This run uses the IHP SG13G2 PDK with a modified .lib file. The gates' delay, capacitance and power values were changed, so the results differ from those of the original IHP SG13G2. The other PDK files (.lef, .gds, wire RC) are unchanged.

===== config.mk =====
export PLATFORM = ihp-sg13g2
export DESIGN_NAME = accum_frame
export DESIGN_NICKNAME = d
export VERILOG_FILES = /design/src/rtl/accum_frame_pkg.sv /design/src/rtl/CSelectA_M_N.sv /design/src/rtl/accum_frame.sv
export SDC_FILE = /design/constraint.sdc
export NUM_CORES = 1
export LEC_CHECK = 0
export ABC_AREA = 0
export BUFFER_PORTS_ARGS = -buffer_cell sg13g2_buf_1
export CORE_MARGIN = 20
export CORE_UTILIZATION = 57
export DETAILED_ROUTE_END_ITERATION = 6
export LIB_FILES = /design/modified/sg13g2_stdcell_typ_1p20V_25C.lib
export PLACE_DENSITY_LB_ADDON = 0.1
export REMOVE_ABC_BUFFERS = 1
export SETUP_SLACK_MARGIN = 0.05
export SLEW_MARGIN = 5
export SYNTH_ARGS = -nofsm -noshare
export SYNTH_HDL_FRONTEND = slang
export SYNTH_HIERARCHICAL = 1
export SYNTH_SLANG_ARGS = --single-unit

===== constraint.sdc =====
create_clock -name clk -period 2.4 [get_ports clk]
set_input_delay 0.12 -clock clk [delete_from_list [all_inputs] [get_ports clk]]
set_output_delay 0.12 -clock clk [all_outputs]
set_load 0.02 [all_outputs]

===== src/rtl/accum_frame_pkg.sv =====
// Shared definitions for the frame accumulator: FSM state encoding and the
// beat-count width/saturation constant. Operand width (M) and the carry-select
// block width (N) stay as module parameters.
package accum_frame_pkg;

   // Beat-count width and its saturation value.
   localparam int unsigned CntW = 8;
   localparam logic [CntW-1:0] CntMax = {CntW{1'b1}};

   // ACCUM: accepting operand beats. HOLD: presenting a frame result.
   typedef enum logic [0:0] {
      StAccum = 1'b0,
      StHold  = 1'b1
   } state_e;

endpackage


===== src/rtl/CSelectA_M_N.sv =====
// Unsigned carry-select adder.
// Ports:
//   a, b  [M-1:0]  operands
//   cin            carry into the least significant block
//   sum   [M-1:0]  a + b + cin modulo 2^M
//   cout           carry out of the most significant block
// M must be a multiple of N. Each N-bit block precomputes its sum for both
// possible carry-ins; the incoming block carry only drives the selection muxes.
module CSelectA_M_N #(
   parameter int unsigned M = 16,
   parameter int unsigned N = 4
) (
   input  logic [M-1:0] a,
   input  logic [M-1:0] b,
   input  logic         cin,
   output logic [M-1:0] sum,
   output logic         cout
);

   localparam int unsigned NB = M / N;

   // c[k] is the carry into block k.
   logic [NB:0] c;

   assign c[0] = cin;

   for (genvar g = 0; g < NB; g++) begin : g_blk
      logic [N:0] s0;
      logic [N:0] s1;

      assign s0 = {1'b0, a[g*N +: N]} + {1'b0, b[g*N +: N]};
      assign s1 = {1'b0, a[g*N +: N]} + {1'b0, b[g*N +: N]} + {{N{1'b0}}, 1'b1};

      assign sum[g*N +: N] = c[g] ? s1[N-1:0] : s0[N-1:0];
      assign c[g+1]        = c[g] ? s1[N]     : s0[N];
   end

   assign cout = c[NB];

endmodule


===== src/rtl/accum_frame.sv =====
// Frame accumulator: sums unsigned operand beats until a beat marked in_last,
// then presents the frame sum, a sticky carry-out flag and a saturating beat
// count on a valid/ready output until the consumer takes it.
// Ports:
//   clk, rst_n           clock, asynchronous active-low reset
//   clear                synchronous frame abort (drops partial and pending results)
//   in_valid/in_ready    operand handshake; in_data [M-1:0], in_last
//   out_valid/out_ready  result handshake
//   out_sum [M-1:0]      frame sum modulo 2^M
//   out_ovf              any adder carry-out during the frame
//   out_count [7:0]      beats in the frame, saturating at 255
// Result fields keep their last loaded value while out_valid is low.
module accum_frame
   import accum_frame_pkg::*;
#(
   parameter int unsigned M = 16,
   parameter int unsigned N = 4
) (
   input  logic            clk,
   input  logic            rst_n,
   input  logic            clear,
   input  logic            in_valid,
   output logic            in_ready,
   input  logic [M-1:0]    in_data,
   input  logic            in_last,
   output logic            out_valid,
   input  logic            out_ready,
   output logic [M-1:0]    out_sum,
   output logic            out_ovf,
   output logic [CntW-1:0] out_count
);

   state_e          state_q, state_d;
   logic [M-1:0]    acc_q, acc_d;
   logic            ovf_q, ovf_d;
   logic [CntW-1:0] cnt_q, cnt_d;
   logic [M-1:0]    res_sum_q, res_sum_d;
   logic            res_ovf_q, res_ovf_d;
   logic [CntW-1:0] res_cnt_q, res_cnt_d;

   logic            accept;
   logic [M-1:0]    add_sum;
   logic            add_cout;
   logic [CntW-1:0] cnt_inc;

   CSelectA_M_N #(
      .M (M),
      .N (N)
   ) u_add (
      .a    (acc_q),
      .b    (in_data),
      .cin  (1'b0),
      .sum  (add_sum),
      .cout (add_cout)
   );

   // Handshake outputs depend on state only.
   assign in_ready  = (state_q == StAccum);
   assign out_valid = (state_q == StHold);
   assign accept    = in_valid & in_ready;

   assign cnt_inc = (cnt_q == CntMax) ? CntMax : cnt_q + {{(CntW-1){1'b0}}, 1'b1};

   assign out_sum   = res_sum_q;
   assign out_ovf   = res_ovf_q;
   assign out_count = res_cnt_q;

   always_comb begin
      state_d   = state_q;
      acc_d     = acc_q;
      ovf_d     = ovf_q;
      cnt_d     = cnt_q;
      res_sum_d = res_sum_q;
      res_ovf_d = res_ovf_q;
      res_cnt_d = res_cnt_q;

      if (clear) begin
         // Abort wins over both handshakes; result registers are left as-is and
         // are simply no longer qualified by out_valid.
         state_d = StAccum;
         acc_d   = '0;
         ovf_d   = 1'b0;
         cnt_d   = '0;
      end else begin
         case (state_q)
            StAccum: begin
               if (accept) begin
                  acc_d = add_sum;
                  ovf_d = ovf_q | add_cout;
                  cnt_d = cnt_inc;
                  if (in_last) begin
                     res_sum_d = add_sum;
                     res_ovf_d = ovf_q | add_cout;
                     res_cnt_d = cnt_inc;
                     state_d   = StHold;
                  end
               end
            end
            StHold: begin
               if (out_ready) begin
                  state_d = StAccum;
                  acc_d   = '0;
                  ovf_d   = 1'b0;
                  cnt_d   = '0;
               end
            end
            default: begin
               state_d = StAccum;
            end
         endcase
      end
   end

   always_ff @(posedge clk or negedge rst_n) begin
      if (!rst_n) begin
         state_q   <= StAccum;
         acc_q     <= '0;
         ovf_q     <= 1'b0;
         cnt_q     <= '0;
         res_sum_q <= '0;
         res_ovf_q <= 1'b0;
         res_cnt_q <= '0;
      end else begin
         state_q   <= state_d;
         acc_q     <= acc_d;
         ovf_q     <= ovf_d;
         cnt_q     <= cnt_d;
         res_sum_q <= res_sum_d;
         res_ovf_q <= res_ovf_d;
         res_cnt_q <= res_cnt_d;
      end
   end

endmodule


===== ihp-sg13g2_excerpts/config.mk =====
# From ihp-sg13g2/config.mk (excerpt)
# The design's config.mk overrides what is set with ?=.
export DONT_USE_CELLS += \
sg13g2_lgcp_1 \
sg13g2_sighold \
sg13g2_slgcp_1 \
sg13g2_dfrbp_2
export IO_PLACER_V ?= Metal2
export IO_PLACER_H ?= Metal3
export MIN_ROUTING_LAYER    ?= Metal2
export MAX_ROUTING_LAYER    ?= Metal5

===== ihp-sg13g2_excerpts/tech.lef =====
# From ihp-sg13g2/lef/sg13g2_tech.lef (excerpt)
LAYER Metal2
  TYPE ROUTING ;
  DIRECTION VERTICAL ;
  PITCH 0.48 ;
  WIDTH 0.20 ;
END Metal2
LAYER Metal3
  TYPE ROUTING ;
  DIRECTION HORIZONTAL ;
  PITCH 0.42 ;
  WIDTH 0.20 ;
END Metal3
LAYER Metal4
  TYPE ROUTING ;
  DIRECTION VERTICAL ;
  PITCH 0.48 ;
  WIDTH 0.20 ;
END Metal4
LAYER Metal5
  TYPE ROUTING ;
  DIRECTION HORIZONTAL ;
  PITCH 0.42 ;
  WIDTH 0.20 ;
END Metal5
# From ihp-sg13g2/lef/sg13g2_stdcell.lef (excerpt)
SITE CoreSite
  CLASS CORE ;
  SIZE 0.48 BY 3.78 ;
END CoreSite

===== ihp-sg13g2_excerpts/setRC.tcl =====
# From ihp-sg13g2/setRC.tcl (excerpt)
# Resistance in kohm and capacitance in pF, per um of wire. Final timing uses extracted values instead.
set_layer_rc -layer Metal2 -resistance 2.53519E-03 -capacitance 1.69121E-04
set_layer_rc -layer Metal3 -resistance 1.54329E-03 -capacitance 1.82832E-04
set_layer_rc -layer Metal4 -resistance 6.31424E-04 -capacitance 1.66454E-04
set_layer_rc -layer Metal5 -resistance 6.84051E-04 -capacitance 8.57431E-05
set_wire_rc -signal -resistance 2.07259E-03 -capacitance 1.73072E-04
set_wire_rc -clock -resistance 2.48603E-03 -capacitance 1.44812E-04

===== ihp-sg13g2_excerpts/modified/cells.lib =====
/* modified .lib: these are not the original PDK's values */
/* Excerpt of the modified library that the flow read. It holds, for a selection of cell families,
   the type with the most total area after synthesis (run 1). Some cells of the worst setup path
   after layout (run 1) are included. Delay tables are given for some arcs of that path, cut to the
   rows and columns near its slews and loads. Where several tables fit an arc's edges, the slowest
   sets its delay; tables that set no delay on this path are left out. The other tables are samples,
   cut to their first index points. Other cells, attributes and tables are omitted. */
/* /design/modified/sg13g2_stdcell_typ_1p20V_25C.lib (modified) */
library (sg13g2_stdcell_typ_1p20V_25C) {
  delay_model : table_lookup;
  capacitive_load_unit (1,pf);
  leakage_power_unit : "1pW";
  time_unit : "1ns";
  voltage_unit : "1V";
  input_threshold_pct_fall : 50;
  input_threshold_pct_rise : 50;
  nom_voltage : 1.2;
  output_threshold_pct_fall : 50;
  output_threshold_pct_rise : 50;
  slew_lower_threshold_pct_fall : 20;
  slew_lower_threshold_pct_rise : 20;
  slew_upper_threshold_pct_fall : 80;
  slew_upper_threshold_pct_rise : 80;
  power_lut_template (POWER_7x7ds1) {
    variable_1 : input_transition_time;
    variable_2 : total_output_net_capacitance;
  }
  lu_table_template (TIMING_DELAY_7x7ds1) {
    variable_1 : input_net_transition;
    variable_2 : total_output_net_capacitance;
  }
  power_lut_template (passive_POWER_7x1ds1) {
    variable_1 : input_transition_time;
  }
  cell (sg13g2_a221oi_1) {
    area : 14.5152;
    pin (Y) {
      direction : "output";
      function : "!((A1*A2)+(B1*B2)+C1)";
      timing () {
        related_pin : "C1";
        timing_sense : negative_unate;
        timing_type : combinational;
        when : "(!A1 * !A2 * B1 * !B2)";
        cell_fall (TIMING_DELAY_7x7ds1) {
          index_1 ("0.0186, 0.0966");
          index_2 ("0.001, 0.0234");
          values ( \
            "0.0241595, 0.0735927", \
            "0.0482364, 0.118312" \
          );
        }
      }
    }
    pin (A1) {
      direction : "input";
      capacitance : 0.00385652;
    }
    pin (A2) {
      direction : "input";
      capacitance : 0.00390321;
    }
    pin (B1) {
      direction : "input";
      capacitance : 0.00380189;
    }
    pin (B2) {
      direction : "input";
      capacitance : 0.00392677;
    }
    pin (C1) {
      direction : "input";
      capacitance : 0.00371267;
    }
  }
  cell (sg13g2_a22oi_1) {
    area : 10.8486;
    cell_leakage_power : 156.917;
    pin (Y) {
      direction : "output";
      function : "!((A1*A2)+(B1*B2))";
      timing () {
        related_pin : "A1";
        timing_sense : negative_unate;
        timing_type : combinational;
        when : "(A2 * B1)";
        cell_fall (TIMING_DELAY_7x7ds1) {
          index_1 ("0.0966, 0.174, 0.3294");
          index_2 ("0.001, 0.0234, 0.039");
          values ( \
            "0.0730428, 0.174441, 0.236454", \
            "0.092608, 0.210354, 0.275489", \
            "0.120157, 0.267664, 0.343307" \
          );
        }
      }
    }
    pin (A1) {
      direction : "input";
      capacitance : 0.00403469;
    }
    pin (A2) {
      direction : "input";
      capacitance : 0.0040244;
    }
    pin (B1) {
      direction : "input";
      capacitance : 0.00394923;
    }
    pin (B2) {
      direction : "input";
      capacitance : 0.00392001;
    }
  }
  cell (sg13g2_and2_1) {
    area : 9.072;
    cell_leakage_power : 211.919;
    pin (X) {
      direction : "output";
      function : "(A*B)";
      timing () {
        related_pin : "A";
        timing_sense : positive_unate;
        timing_type : combinational;
        cell_rise (TIMING_DELAY_7x7ds1) {
          index_1 ("0.0186, 0.0966, 0.174");
          index_2 ("0.001, 0.0234");
          values ( \
            "0.114032, 0.232341", \
            "0.169398, 0.289381", \
            "0.205731, 0.327135" \
          );
        }
      }
    }
    pin (A) {
      direction : "input";
      capacitance : 0.00231373;
    }
    pin (B) {
      direction : "input";
      capacitance : 0.00230787;
    }
  }
  cell (sg13g2_buf_1) {
    area : 7.2576;
    cell_leakage_power : 168.785;
    pin (X) {
      direction : "output";
      function : "A";
      timing () {
        related_pin : "A";
        timing_sense : positive_unate;
        timing_type : combinational;
        cell_rise (TIMING_DELAY_7x7ds1) {
          index_1 ("0.174, 0.3294, 0.6408");
          index_2 ("0.001, 0.0234");
          values ( \
            "0.112091, 0.184441", \
            "0.143541, 0.21892", \
            "0.18582, 0.268929" \
          );
        }
      }
    }
    pin (A) {
      direction : "input";
      capacitance : 0.0028066;
    }
  }
  cell (sg13g2_dfrbpq_1) {
    area : 48.9888;
    cell_leakage_power : 847.457;
    pin (Q) {
      direction : "output";
      function : "IQ";
    }
    pin (CLK) {
      direction : "input";
      capacitance : 0.00318513;
      internal_power () {
        rise_power (passive_POWER_7x1ds1) {
          index_1 ("0.0186, 0.0966");
          values ( \
            "0.00607574, 0.00586328" \
          );
        }
      }
    }
    pin (D) {
      direction : "input";
      capacitance : 0.00163256;
    }
    pin (RESET_B) {
      direction : "input";
      capacitance : 0.00584966;
    }
    ff (IQ,IQN) {
      clear : "RESET_B'";
      clocked_on : "CLK";
      next_state : "D";
    }
  }
  cell (sg13g2_dfrbpq_2) {
    area : 50.8032;
    pin (Q) {
      direction : "output";
      function : "IQ";
      timing () {
        related_pin : "CLK";
        timing_sense : non_unate;
        timing_type : rising_edge;
        cell_rise (TIMING_DELAY_7x7ds1) {
          index_1 ("0.0186, 0.0966");
          index_2 ("0.001, 0.0468");
          values ( \
            "0.301462, 0.430641", \
            "0.36905, 0.498213" \
          );
        }
      }
    }
    pin (CLK) {
      direction : "input";
      capacitance : 0.00319592;
    }
    pin (D) {
      direction : "input";
      capacitance : 0.00163677;
    }
    pin (RESET_B) {
      direction : "input";
      capacitance : 0.00590033;
    }
    ff (IQ,IQN) {
      clear : "RESET_B'";
      clocked_on : "CLK";
      next_state : "D";
    }
  }
  cell (sg13g2_inv_1) {
    area : 5.4432;
    cell_leakage_power : 80.0141;
    pin (Y) {
      direction : "output";
      function : "!(A)";
      timing () {
        related_pin : "A";
        timing_sense : negative_unate;
        timing_type : combinational;
        cell_rise (TIMING_DELAY_7x7ds1) {
          index_1 ("0.0186, 0.0966");
          index_2 ("0.001, 0.0234");
          values ( \
            "0.0283793, 0.117158", \
            "0.0549701, 0.175783" \
          );
        }
      }
    }
    pin (A) {
      direction : "input";
      capacitance : 0.00321154;
    }
  }
  cell (sg13g2_mux2_1) {
    area : 18.144;
    cell_leakage_power : 273.436;
    pin (X) {
      direction : "output";
      function : "(!S*A0)+(S*A1)";
      timing () {
        related_pin : "A0";
        timing_sense : positive_unate;
        timing_type : combinational;
        cell_rise (TIMING_DELAY_7x7ds1) {
          index_1 ("0.0186, 0.0966, 0.174");
          index_2 ("0.001, 0.0234, 0.039");
          values ( \
            "0.0777625, 0.147273, 0.190965", \
            "0.112718, 0.182556, 0.226343", \
            "0.136505, 0.207222, 0.25115" \
          );
        }
      }
      internal_power () {
        related_pin : "S";
        rise_power (POWER_7x7ds1) {
          index_1 ("0.0186, 0.0966, 0.174");
          index_2 ("0.001, 0.0234, 0.039");
          values ( \
            "0.00526453, 0.00548527, 0.00550122", \
            "0.00521155, 0.0054211, 0.00545498", \
            "0.00519345, 0.00536194, 0.00539767" \
          );
        }
      }
    }
    pin (A0) {
      direction : "input";
      capacitance : 0.00247469;
    }
    pin (A1) {
      direction : "input";
      capacitance : 0.0025673;
    }
    pin (S) {
      direction : "input";
      capacitance : 0.00449478;
    }
  }
  cell (sg13g2_nand2_1) {
    area : 7.2576;
    cell_leakage_power : 154.367;
    pin (Y) {
      direction : "output";
      function : "!(A*B)";
      timing () {
        related_pin : "A";
        timing_sense : negative_unate;
        timing_type : combinational;
        cell_rise (TIMING_DELAY_7x7ds1) {
          index_1 ("0.0186, 0.0966");
          index_2 ("0.001, 0.0234, 0.039");
          values ( \
            "0.0258985, 0.0990207, 0.148309", \
            "0.0498244, 0.147645, 0.198692" \
          );
        }
      }
    }
    pin (A) {
      direction : "input";
      capacitance : 0.00375171;
    }
    pin (B) {
      direction : "input";
      capacitance : 0.00387156;
    }
  }
  cell (sg13g2_nor2_1) {
    area : 7.2576;
    cell_leakage_power : 151.75;
    pin (Y) {
      direction : "output";
      function : "!(A+B)";
    }
    pin (A) {
      direction : "input";
      capacitance : 0.00392248;
    }
    pin (B) {
      direction : "input";
      capacitance : 0.00376559;
    }
  }
  cell (sg13g2_nor4_2) {
    area : 21.7728;
    pin (Y) {
      direction : "output";
      function : "!(A+B+C+D)";
      timing () {
        related_pin : "C";
        timing_sense : negative_unate;
        timing_type : combinational;
        cell_rise (TIMING_DELAY_7x7ds1) {
          index_1 ("0.0186, 0.0966, 0.174");
          index_2 ("0.001, 0.0468");
          values ( \
            "0.107958, 0.432477", \
            "0.135895, 0.463302", \
            "0.154674, 0.491962" \
          );
        }
      }
    }
    pin (A) {
      direction : "input";
      capacitance : 0.00742896;
    }
    pin (B) {
      direction : "input";
      capacitance : 0.00737514;
    }
    pin (C) {
      direction : "input";
      capacitance : 0.00731696;
    }
    pin (D) {
      direction : "input";
      capacitance : 0.00713882;
    }
  }
  cell (sg13g2_o21ai_1) {
    area : 9.072;
    cell_leakage_power : 192.493;
    pin (Y) {
      direction : "output";
      function : "!((A1+A2)*B1)";
      timing () {
        related_pin : "B1";
        timing_sense : negative_unate;
        timing_type : combinational;
        when : "(!A1 * A2)";
        cell_rise (TIMING_DELAY_7x7ds1) {
          index_1 ("0.0186, 0.0966, 0.174");
          index_2 ("0.001, 0.0234");
          values ( \
            "0.032502, 0.12879", \
            "0.0619901, 0.182597", \
            "0.0775153, 0.227478" \
          );
        }
      }
    }
    pin (A1) {
      direction : "input";
      capacitance : 0.00438302;
    }
    pin (A2) {
      direction : "input";
      capacitance : 0.00434278;
    }
    pin (B1) {
      direction : "input";
      capacitance : 0.00417252;
    }
  }
  cell (sg13g2_or2_1) {
    area : 9.072;
    cell_leakage_power : 201.066;
    pin (X) {
      direction : "output";
      function : "(A+B)";
      timing () {
        related_pin : "A";
        timing_sense : positive_unate;
        timing_type : combinational;
        cell_rise (TIMING_DELAY_7x7ds1) {
          index_1 ("0.0186, 0.0966");
          index_2 ("0.001, 0.0234, 0.039");
          values ( \
            "0.082859, 0.179841, 0.243688", \
            "0.13749, 0.235241, 0.299166" \
          );
        }
      }
    }
    pin (A) {
      direction : "input";
      capacitance : 0.00232062;
    }
    pin (B) {
      direction : "input";
      capacitance : 0.00215929;
    }
  }
  cell (sg13g2_tielo) {
    area : 7.2576;
    cell_leakage_power : 89.0859;
    pin (L_LO) {
      direction : "output";
      function : "0";
    }
  }
  cell (sg13g2_xnor2_1) {
    area : 14.5152;
    cell_leakage_power : 216.191;
    pin (Y) {
      direction : "output";
      function : "!(A^B)";
      timing () {
        related_pin : "A";
        timing_sense : non_unate;
        timing_type : combinational;
        cell_rise (TIMING_DELAY_7x7ds1) {
          index_1 ("0.0186, 0.0966, 0.174");
          index_2 ("0.001, 0.0234");
          values ( \
            "0.0658193, 0.225562", \
            "0.0991447, 0.264485", \
            "0.119847, 0.298104" \
          );
        }
      }
      internal_power () {
        related_pin : "B";
        rise_power (POWER_7x7ds1) {
          index_1 ("0.0186, 0.0966");
          index_2 ("0.001, 0.0234");
          values ( \
            "0.00509098, 0.00506982", \
            "0.00487518, 0.00497608" \
          );
        }
      }
    }
    pin (A) {
      direction : "input";
      capacitance : 0.00680237;
    }
    pin (B) {
      direction : "input";
      capacitance : 0.00615686;
    }
  }
}

The following results are with the modified .lib, not the original.
# == Use of the excerpt's cells after synthesis (run 1) ==
# synth_cell_usage
cell,n,total_area_um2
dfrbpq_1,51,2498.4
mux2_1,18,326.6
xnor2_1,22,319.3
o21ai_1,34,308.4
a22oi_1,20,217.0
nand2_1,24,174.2
inv_1,30,163.3
nor2_1,15,108.9
a221oi_1,5,72.6
or2_1,7,63.5
buf_1,8,58.1
and2_1,6,54.4
nor4_2,1,21.8
tielo,1,7.3
other types (17),84,923.5
total,326,5317.3

# == Cell delays on the worst setup path of the routed design (run 1) ==
# Loads are pin plus wire capacitance. Wire resistance can move a delay away from a plain table lookup.
# layout_launch
path_type,reg2reg
launch_clk_at_ns,0.2570
# layout_path_arcs
cell,arc,edges,wire_delay_in_ns,in_slew_ns,fanout,load_pF,arc_delay_ns
dfrbpq_2,CLK to Q,rise to rise,0.0000,0.0552,6,0.0363,0.4326
a21oi_2,A1 to Y,rise to fall,0.0004,0.1512,1,0.0054,0.0844
o21ai_1,A1 to Y,fall to rise,0.0000,0.0553,4,0.0199,0.2654
buf_1,A to X,rise to rise,0.0002,0.2782,1,0.0055,0.1482
a221oi_1,C1 to Y,rise to fall,0.0000,0.0442,1,0.0048,0.0416
o21ai_1,B1 to Y,fall to rise,0.0000,0.1064,2,0.0127,0.1286
a22oi_1,B2 to Y,rise to fall,0.0002,0.2052,4,0.0237,0.2102
o21ai_1,A1 to Y,fall to rise,0.0002,0.1886,2,0.0142,0.2700
a221oi_1,B2 to Y,rise to fall,0.0001,0.2227,1,0.0090,0.1470
nor4_2,C to Y,fall to rise,0.0001,0.1092,2,0.0094,0.1996
a22oi_1,A1 to Y,rise to fall,0.0000,0.1734,1,0.0051,0.1142
inv_1,A to Y,fall to rise,0.0000,0.0774,1,0.0018,0.0524
# layout_capture
arrival_ns,2.3526
t_required_ns,2.4513
path_slack_ns,0.0986

The following results are with the modified .lib, not the original.
==> reports/qor_table.md, run 1 <==
| Result | Value | Unit |
|---|---|---|
| Worst Setup Start Kind | flop | - |
| Ordered list of cells on the worst path | a21oi_2 > o21ai_1 > buf_1 > a221oi_1 > o21ai_1 > a22oi_1 > o21ai_1 > a221oi_1 > nor4_2 > a22oi_1 > inv_1 | - |
| Cell type contributing the most total cell area after synthesis | sg13g2_dfrbpq_1 | - |
| Synthesis-stage register bit count | 51 | - |
| Antenna violations before repair | 0 | - |
| Std cell rows | 24 | - |
| Worst hold path cell count | 3 | - |
| Final slew viol count | 0 | - |
| End point of the most critical hold path | out_valid | - |
| Category of the most critical setup path | flop to flop | - |
| Maxcap violations | 0 | - |
| TritonCTS clock tree | done | - |
| Reg2reg start | acc_q[4] | - |
| Height of the die | 136.6 | µm |
| Clock transition at the registers of the reported paths | 0.06 | ns |
| Number of distinct library cells after synthesis | 31 | - |
| Worst slew margin | 0.8657 | - |
| First-pass GRT wire length | 14.80 | mm |
| Average footprint of a synthesized cell | 16.31 | µm² |
| Grt total ovfl | 0 | - |
| Fraction of final layout cells with drive strength greater than 1 | 0.07092 | - |
| Critical path data required time | 2.45 | ns |
| Count of synthesis-stage warnings from yosys | 4 | - |
| Sequential cell area fraction in the yosys report | 0.4699 | - |
| Total vias in the final route | 2,517 | - |
| I/O Buffers | 48 | - |
| Most used cells in the layout excluding fill and tap cells | sg13g2_buf_1 (89), sg13g2_dfrbpq_1 (48), sg13g2_o21ai_1 (34), sg13g2_inv_1 (30), sg13g2_nand2_1 (24) | - |
| Mapped cell area | 0.005318 | mm² |
| Most common library cell in the layout ignoring fill and taps | sg13g2_buf_1 | - |
| Final setup viols | 0 | - |
| Global routing usage summed across all routing layers | 0.07002 | - |
| Reg2Reg Setup Slack | 0.1 | ns |
| Worst Skew | 0.007247 | ns |
| F_max | 0.4345 | GHz |
| Layout Nets | 442 | - |
| Placed wire-length estimate after detailed placement | 7.258 | mm |
| Area added between synthesis and finish | 14.98 | % |
| Pin slew with the least headroom to its limit | 0.3366 | ns |
| Filler cell count in the final layout | 459 | - |
| Number of clock sinks | 51 | - |
| Pins over their fanout limit | 0 | - |
| PnR worst setup slack | 0.09863 | ns |
| PwrDens | 271.9 | mW/mm² |
| Worst path max stage delay | 0.43 | ns |
| Number of global-route vias before repair | 2,516 | - |
| Worst slack after detailed placement | 0.08588 | ns |
| Total inserted antenna cells | 0 | - |
| Placer Congestion | 0.5051 | - |
| Most numerous cell on the critical path | sg13g2_o21ai_1 | - |
| Worst-Skew Late Latency | 0.26 | ns |
| Largest cells by area after synthesis | sg13g2_dfrbpq_1 (47%), sg13g2_mux2_1 (6.1%), sg13g2_xnor2_1 (6.0%) | - |
| Area of all placed cells without fillers | 0.006115 | mm² |
| Area inside the core boundary | 0.008709 | mm² |
| Proportion of netlist area held by the largest area contributor | 0.4699 | - |
| Fin crit share | 0.9589 | - |
| Number of buffers created by CTS | 9 | - |
| Maximum level of the CTS H-tree | 3 | - |
| Run status | complete, no violations | - |
| Die Wd | 136.6 | µm |
| Worst reg2reg path endpoint | acc_q[10] | - |
| Setup repair after global routing missed its margin | true | - |
| Worst reg2reg path depth | 11 | - |
| Count of nets left with antenna violations after detail routing | 0 | - |
| Count of pins on the block boundary | 49 | - |
| Clk Tree Root Cell | sg13g2_buf_4 | - |
| Path class of the lowest-slack min-delay path | primary input to flop | - |
| Post-route DRC | 0 | - |
| Worst Path Max Fanout | 6 | - |
| Detailed-router iteration count before antenna repair | 4 | - |
| Placed Instances | 395 | - |
| Detailed-route vias per instance | 5.950 | - |
| Start point of the worst min-delay path | out_ready | - |
| Max Buffers Root-to-Sink | 2 | - |
| Leading register cell type out of synthesis | sg13g2_dfrbpq_1 | - |
| Worst VDD drop | 1.740 | mV |
| Routed length per placed instance | 22.05 | µm |
| Placed Instance Area | 0.005793 | mm² |
| Master of the slowest instance on the critical path | sg13g2_dfrbpq_2 | - |
| Routed wire length | 9.328 | mm |
| Final number of hold-violating endpoints | 0 | - |
| Tap cells | 0 | - |
| Maximum number of pins on one net before global-route repair | 9 | - |
| Gate Count Post-Synth | 326 | - |
| Post-route insts no fill | 423 | - |
| Starting Density | 0.6106 | - |
| Leakage dissipation | 280.8 | nW |
| Die area | 0.01866 | mm² |
| Final min period | 2.301 | ns |
| Sort of element at the end of the critical path | flop | - |
| Critical path arrival | 2.35 | ns |
| Number of DRC violations after detailed-routing iteration 0 | 155 | - |
==> worst max-delay path, delay by kind of cell, from the launching register on <==
family	cells	cell delay (ns)
AOI/OAI and AO/OA	8	1.26
DFF	1	0.43
buffers and inverters	2	0.20
and+or+nand+nor	1	0.20
==> worst max path at each step <==
stage,from,end,slack [ns]
after detailed placement,acc_q[4],acc_q[13],0.09
after floorplan,acc_q[4],acc_q[10],0.14
after global routing,acc_q[4],acc_q[10],-0.06
final,acc_q[4],acc_q[10],0.1
after global placement,acc_q[4],acc_q[13],0.18
after CTS,acc_q[4],acc_q[13],0.05
==> per-stage QoR <==
stage	util	total power [W]	TNS, ns	hold slack, ns
2_1_floorplan	-	0.001109	0	0.2105
3_5_place_dp	0.6652	0.001287	0	0.4306
5_1_grt	0.7021	0.001770	-0.1035	0.1243
3_3_place_gp	0.6652	0.001276	0	0.4128
4_1_cts	0.6854	0.001660	0	0.1327
6_report	0.7021	0.001663	0	0.1511
==> layout make-up <==
type                       count  area, µm²  share of cell area
clock buffer                  14      176.0             0.02878
inverter                      30      163.3             0.02671
multi-input combinational    233       2578              0.4217
sequential                    51       2504              0.4095
tie                            4      29.03            0.004748
timing repair buffer          91      664.1              0.1086
==> flip-flops by register name (all words and copies together) (netlist names) <==
signal and flops:
cnt_q 8, acc_q 16, ovf_q 1, out_ovf 1
out_sum 16, out_count 8, out_valid 1
==> cells by family after synthesis <==
family          synth area share
mux                      0.06142
flops                     0.4699
other cells             0.001365
compound gates            0.1725
xor+xnor                 0.09281
simple gates              0.1515
buf+inv                  0.05050
==> metal layers <==
| metal | track usage | routed length (µm) | vias up |
|---|---|---|---|
| Metal1 | - | - | 1360 |
| Metal2 | 0.1721 | 5010 | 1123 |
| Metal3 | 0.1145 | 4101 | 34 |
| Metal4 | 0 | 216 | 0 |
| Metal5 | 0 | 0 | - |
==> Yosys cell counts, types with 6 or more instances <==
| master | n |
|---|---|
| sg13g2_dfrbpq_1 | 51 |
| sg13g2_o21ai_1 | 34 |
| sg13g2_inv_1 | 30 |
| sg13g2_nand2_1 | 24 |
| sg13g2_xnor2_1 | 22 |
| sg13g2_a21oi_1 | 21 |
| sg13g2_a22oi_1 | 20 |
| sg13g2_mux2_1 | 18 |
| sg13g2_nor2_1 | 15 |
| sg13g2_nor3_1 | 12 |
| sg13g2_xor2_1 | 12 |
| sg13g2_a21o_1 | 9 |
| sg13g2_buf_1 | 8 |
| sg13g2_nand3_1 | 8 |
| sg13g2_or2_1 | 7 |
| sg13g2_and2_1 | 6 |
==> power breakdown <==
part | total, W | switching (W) | internal [W]
registers | 0.000825 | 0.0000726 | 0.000752
logic | 0.000465 | 0.000311 | 0.000154
clock network | 0.000373 | 0.000206 | 0.000167
==> what timing repair did <==
action / in CTS / in global routing
gates resized for setup: 0 / 10
hold endpoints to repair: 0 / 0
setup buffers: 0 / 15
hold buffers: 0 / 0
endpoints found under the setup margin: 0 / 16
No activity file was read; power rests on OpenSTA's default activity.
==> run 2: changes to the inputs <==
--- a/config.mk
+++ b/config.mk
@@ -10,12 +10,11 @@
 export CORE_MARGIN = 20
 export CORE_UTILIZATION = 57
 export DETAILED_ROUTE_END_ITERATION = 6
+export HOLD_SLACK_MARGIN = 0.02
 export LIB_FILES = /design/modified/sg13g2_stdcell_typ_1p20V_25C.lib
 export PLACE_DENSITY_LB_ADDON = 0.1
 export REMOVE_ABC_BUFFERS = 1
 export SETUP_SLACK_MARGIN = 0.05
-export SLEW_MARGIN = 5
 export SYNTH_ARGS = -nofsm -noshare
 export SYNTH_HDL_FRONTEND = slang
-export SYNTH_HIERARCHICAL = 1
 export SYNTH_SLANG_ARGS = --single-unit
The following results are with the modified .lib, not the original.
==> reports/qor_table.md, run 2 <==
| Result | Value | Unit |
|---|---|---|
| Antenna violations before repair | 0 | - |
| Detailed-router iteration count before antenna repair | 4 | - |
| Leading cell type by number of instances after synthesis | sg13g2_dfrbpq_1 | - |
| Most numerous cell on the critical path | sg13g2_xnor2_1 | - |
| Routed wire length | 9.836 | mm |
| TritonCTS clock tree | done | - |
| Worst Path Max Fanout | 5 | - |
| Setup repair after global routing missed its margin | true | - |
| Post-route DRC | 0 | - |
| Sort of element at the end of the critical path | flop | - |
| First-pass GRT wire length | 15.81 | mm |
| Placed Instance Area | 0.005980 | mm² |
| Metal4 layer wire length in the routed design | 168 | µm |
| Worst Setup Start Kind | flop | - |
| Run status | complete, no violations | - |
| Number of DRC violations after detailed-routing iteration 0 | 145 | - |
| Total vias in the final route | 2,699 | - |
| Final slew viol count | 0 | - |
| Most used cells in the layout excluding fill and tap cells | sg13g2_buf_1 (107), sg13g2_o21ai_1 (45), sg13g2_dfrbpq_1 (44), sg13g2_nand2_1 (41), sg13g2_xnor2_1 (28) | - |
| Fraction of final layout cells with drive strength greater than 1 | 0.08423 | - |
| Mapped cell area | 0.005416 | mm² |
| Ordered list of cells on the worst path | xnor2_1 > nor3_2 > nand3_1 > a21o_2 > nand3_1 > nand4_1 > buf_2 > a21oi_2 > xnor2_1 > xnor2_1 > o21ai_1 | - |
| Worst slew margin | 0.8440 | - |
| Fin crit share | 0.9844 | - |
| Area added between synthesis and finish | 16.62 | % |
| Leading register cell type out of synthesis | sg13g2_dfrbpq_1 | - |
| Cell type contributing the most total cell area after synthesis | sg13g2_dfrbpq_1 | - |
| Die area | 0.01890 | mm² |
| Area inside the core boundary | 0.009163 | mm² |
| Post-route insts no fill | 463 | - |
| Worst-Skew Late Latency | 0.28 | ns |
| Tap cells | 0 | - |
| Placer Congestion | 0.5344 | - |
| Most common library cell in the layout ignoring fill and taps | sg13g2_buf_1 | - |
| Final min period | 2.363 | ns |
| Maximum number of pins on one net before global-route repair | 9 | - |
| Worst path max stage delay | 0.39 | ns |
| Global routing usage summed across all routing layers | 0.07217 | - |
| Total inserted antenna cells | 0 | - |
| Proportion of netlist area held by the largest area contributor | 0.4614 | - |
| PnR worst setup slack | 0.03750 | ns |
| Path class of the lowest-slack min-delay path | primary input to flop | - |
| I/O Buffers | 48 | - |
| Max Buffers Root-to-Sink | 2 | - |
| Filler cell count in the final layout | 475 | - |
| Maximum level of the CTS H-tree | 3 | - |
| Largest cells by area after synthesis | sg13g2_dfrbpq_1 (46%), sg13g2_o21ai_1 (7.5%), sg13g2_xnor2_1 (7.5%) | - |
| F_max | 0.4233 | GHz |
| Final Core Density | 0.6893 | - |
| Final setup viols | 0 | - |
| Average footprint of a synthesized cell | 15.30 | µm² |
| Number of distinct library cells after synthesis | 32 | - |
| Synthesis-stage register bit count | 51 | - |
| Routed length per placed instance | 21.24 | µm |
| Most frequent cells after synthesis | sg13g2_dfrbpq_1 (51), sg13g2_o21ai_1 (45), sg13g2_nand2_1 (41) | - |
| Category of the most critical setup path | flop to flop | - |
| Grt total ovfl | 0 | - |
| Final number of hold-violating endpoints | 0 | - |
| Area of all placed cells without fillers | 0.006316 | mm² |
| Detailed-route vias per instance | 5.829 | - |
| Uppermost routed layer | Metal4 | - |
| Maxcap violations | 0 | - |
| Placed Instances | 434 | - |
| Number of buffers created by CTS | 9 | - |
| Height of the die | 137.5 | µm |
| Worst slack after detailed placement | 0.008373 | ns |
| Count of pins on the block boundary | 49 | - |
| Critical path arrival | 2.37 | ns |
| Layout Nets | 482 | - |
| Sequential cell area fraction in the yosys report | 0.4614 | - |
| Critical path data required time | 2.41 | ns |
| Pins over their fanout limit | 0 | - |
| Die Wd | 137.5 | µm |
| Combined flip-flop and latch cell area | 0.002511 | mm² |
| Master of the slowest instance on the critical path | sg13g2_dfrbpq_2 | - |
| Leakage dissipation | 314.2 | nW |
| Worst Skew | 0.007840 | ns |
| Pin slew with the least headroom to its limit | 0.3912 | ns |
| Number of global-route vias before repair | 2,722 | - |
| Post-route Metal2 wirelength | 5.359 | mm |
| Worst VDD drop | 2.524 | mV |
| Gate Count Post-Synth | 354 | - |
| Clock transition at the registers of the reported paths | 0.06 | ns |
| Number of clock sinks | 51 | - |
| Placed wire-length estimate after detailed placement | 7.468 | mm |
| Clk Tree Root Cell | sg13g2_buf_4 | - |
| Count of nets left with antenna violations after detail routing | 0 | - |
| Area taken by multi-input logic gates | 0.002707 | mm² |
| DR WL Metal3 | 4.308 | mm |
| Count of synthesis-stage warnings from yosys | 1 | - |
| Starting Density | 0.5911 | - |
| Std cell rows | 25 | - |
| PwrDens | 255.0 | mW/mm² |
[run 2: cell count changes in the layout (fill, tap and decap cells not counted), sizes merged, moves of 11 or more]
cell / before / now
nor2: 15 / 27
a21o: 9 / 21
buf: 105 / 122
o21ai: 34 / 45
mux2: 18 / 1
nand2: 24 / 42
[run 2: final timing paths]
check                             startpoint           end  slack (ns)  cells past startpoint
worst max-delay path                acc_q[9]   out_sum[14]        0.04                     11
worst min-delay path                   clear     out_valid        0.07                      2
worst max register to register      acc_q[9]   out_sum[14]        0.04                     11
worst min register to register  out_count[4]  out_count[4]        0.49                      1
max in group asynchronous              rst_n      cnt_q[2]        1.42                      3
min in group asynchronous              rst_n     acc_q[10]        0.34                      1
[run 2: per-stage QoR]
stage	hold WS, ns	setup TNS [ns]	power (W)
CTS	0.05175	0	0.001617
floorplan	0.2105	-11.93	0.001065
finish	0.06530	0	0.001611
global placement	0.3546	0	0.001212
detailed placement	0.3546	0	0.001227
global route	0.05267	-0.4477	0.001714
[run 2: final cells by class]
type	instances	share of cell area
multi-input combinational	265	0.4286
sequential	51	0.3976
timing repair buffer	108	0.1244
clock buffer	14	0.02787
inverter	25	0.02155
[run 2: repair_timing]
action | in CTS | in global routing
pin swaps | 6 | 16
setup buffers | 7 | 8
hold buffers | 0 | 0
endpoints found under the setup margin | 5 | 12
cloned | 0 | 0
resized for setup | 7 | 8
[run 2: report_power, final]
group          internal (W)  total [W]  switching [W]
combinational      0.000128   0.000438       0.000309
clock              0.000167   0.000379       0.000212
sequential         0.000732   0.000794      0.0000617
total               0.00103    0.00161       0.000582
[run 2: critical path: cells and delay by family, from the launching register on]
kind / cells / cell delay (ns)
flops: 1 / 0.39
buf+inv: 1 / 0.15
simple gates: 4 / 0.61
compound gates: 3 / 0.40
xor+xnor: 3 / 0.54
[run 2: kinds of logic (layout without fill, tap and decap cells)]
logic type / Yosys count / count (layout) / synth area share
muxes: 1 / 1 / 0.003350
and+or+nand+nor: 119 / 119 / 0.1876
buffers and inverters: 38 / 147 / 0.04557
DFF: 51 / 51 / 0.4614
AOI/OAI and AO/OA: 110 / 110 / 0.2083
xor gates and xnor gates: 35 / 35 / 0.09381
[run 2: per-layer routing]
metal | vias to the layer above | track usage
Metal1 | 1476 | -
Metal2 | 1195 | 0.1807
Metal5 | - | 0
Metal3 | 28 | 0.1153
Metal4 | 0 | 0.0007357
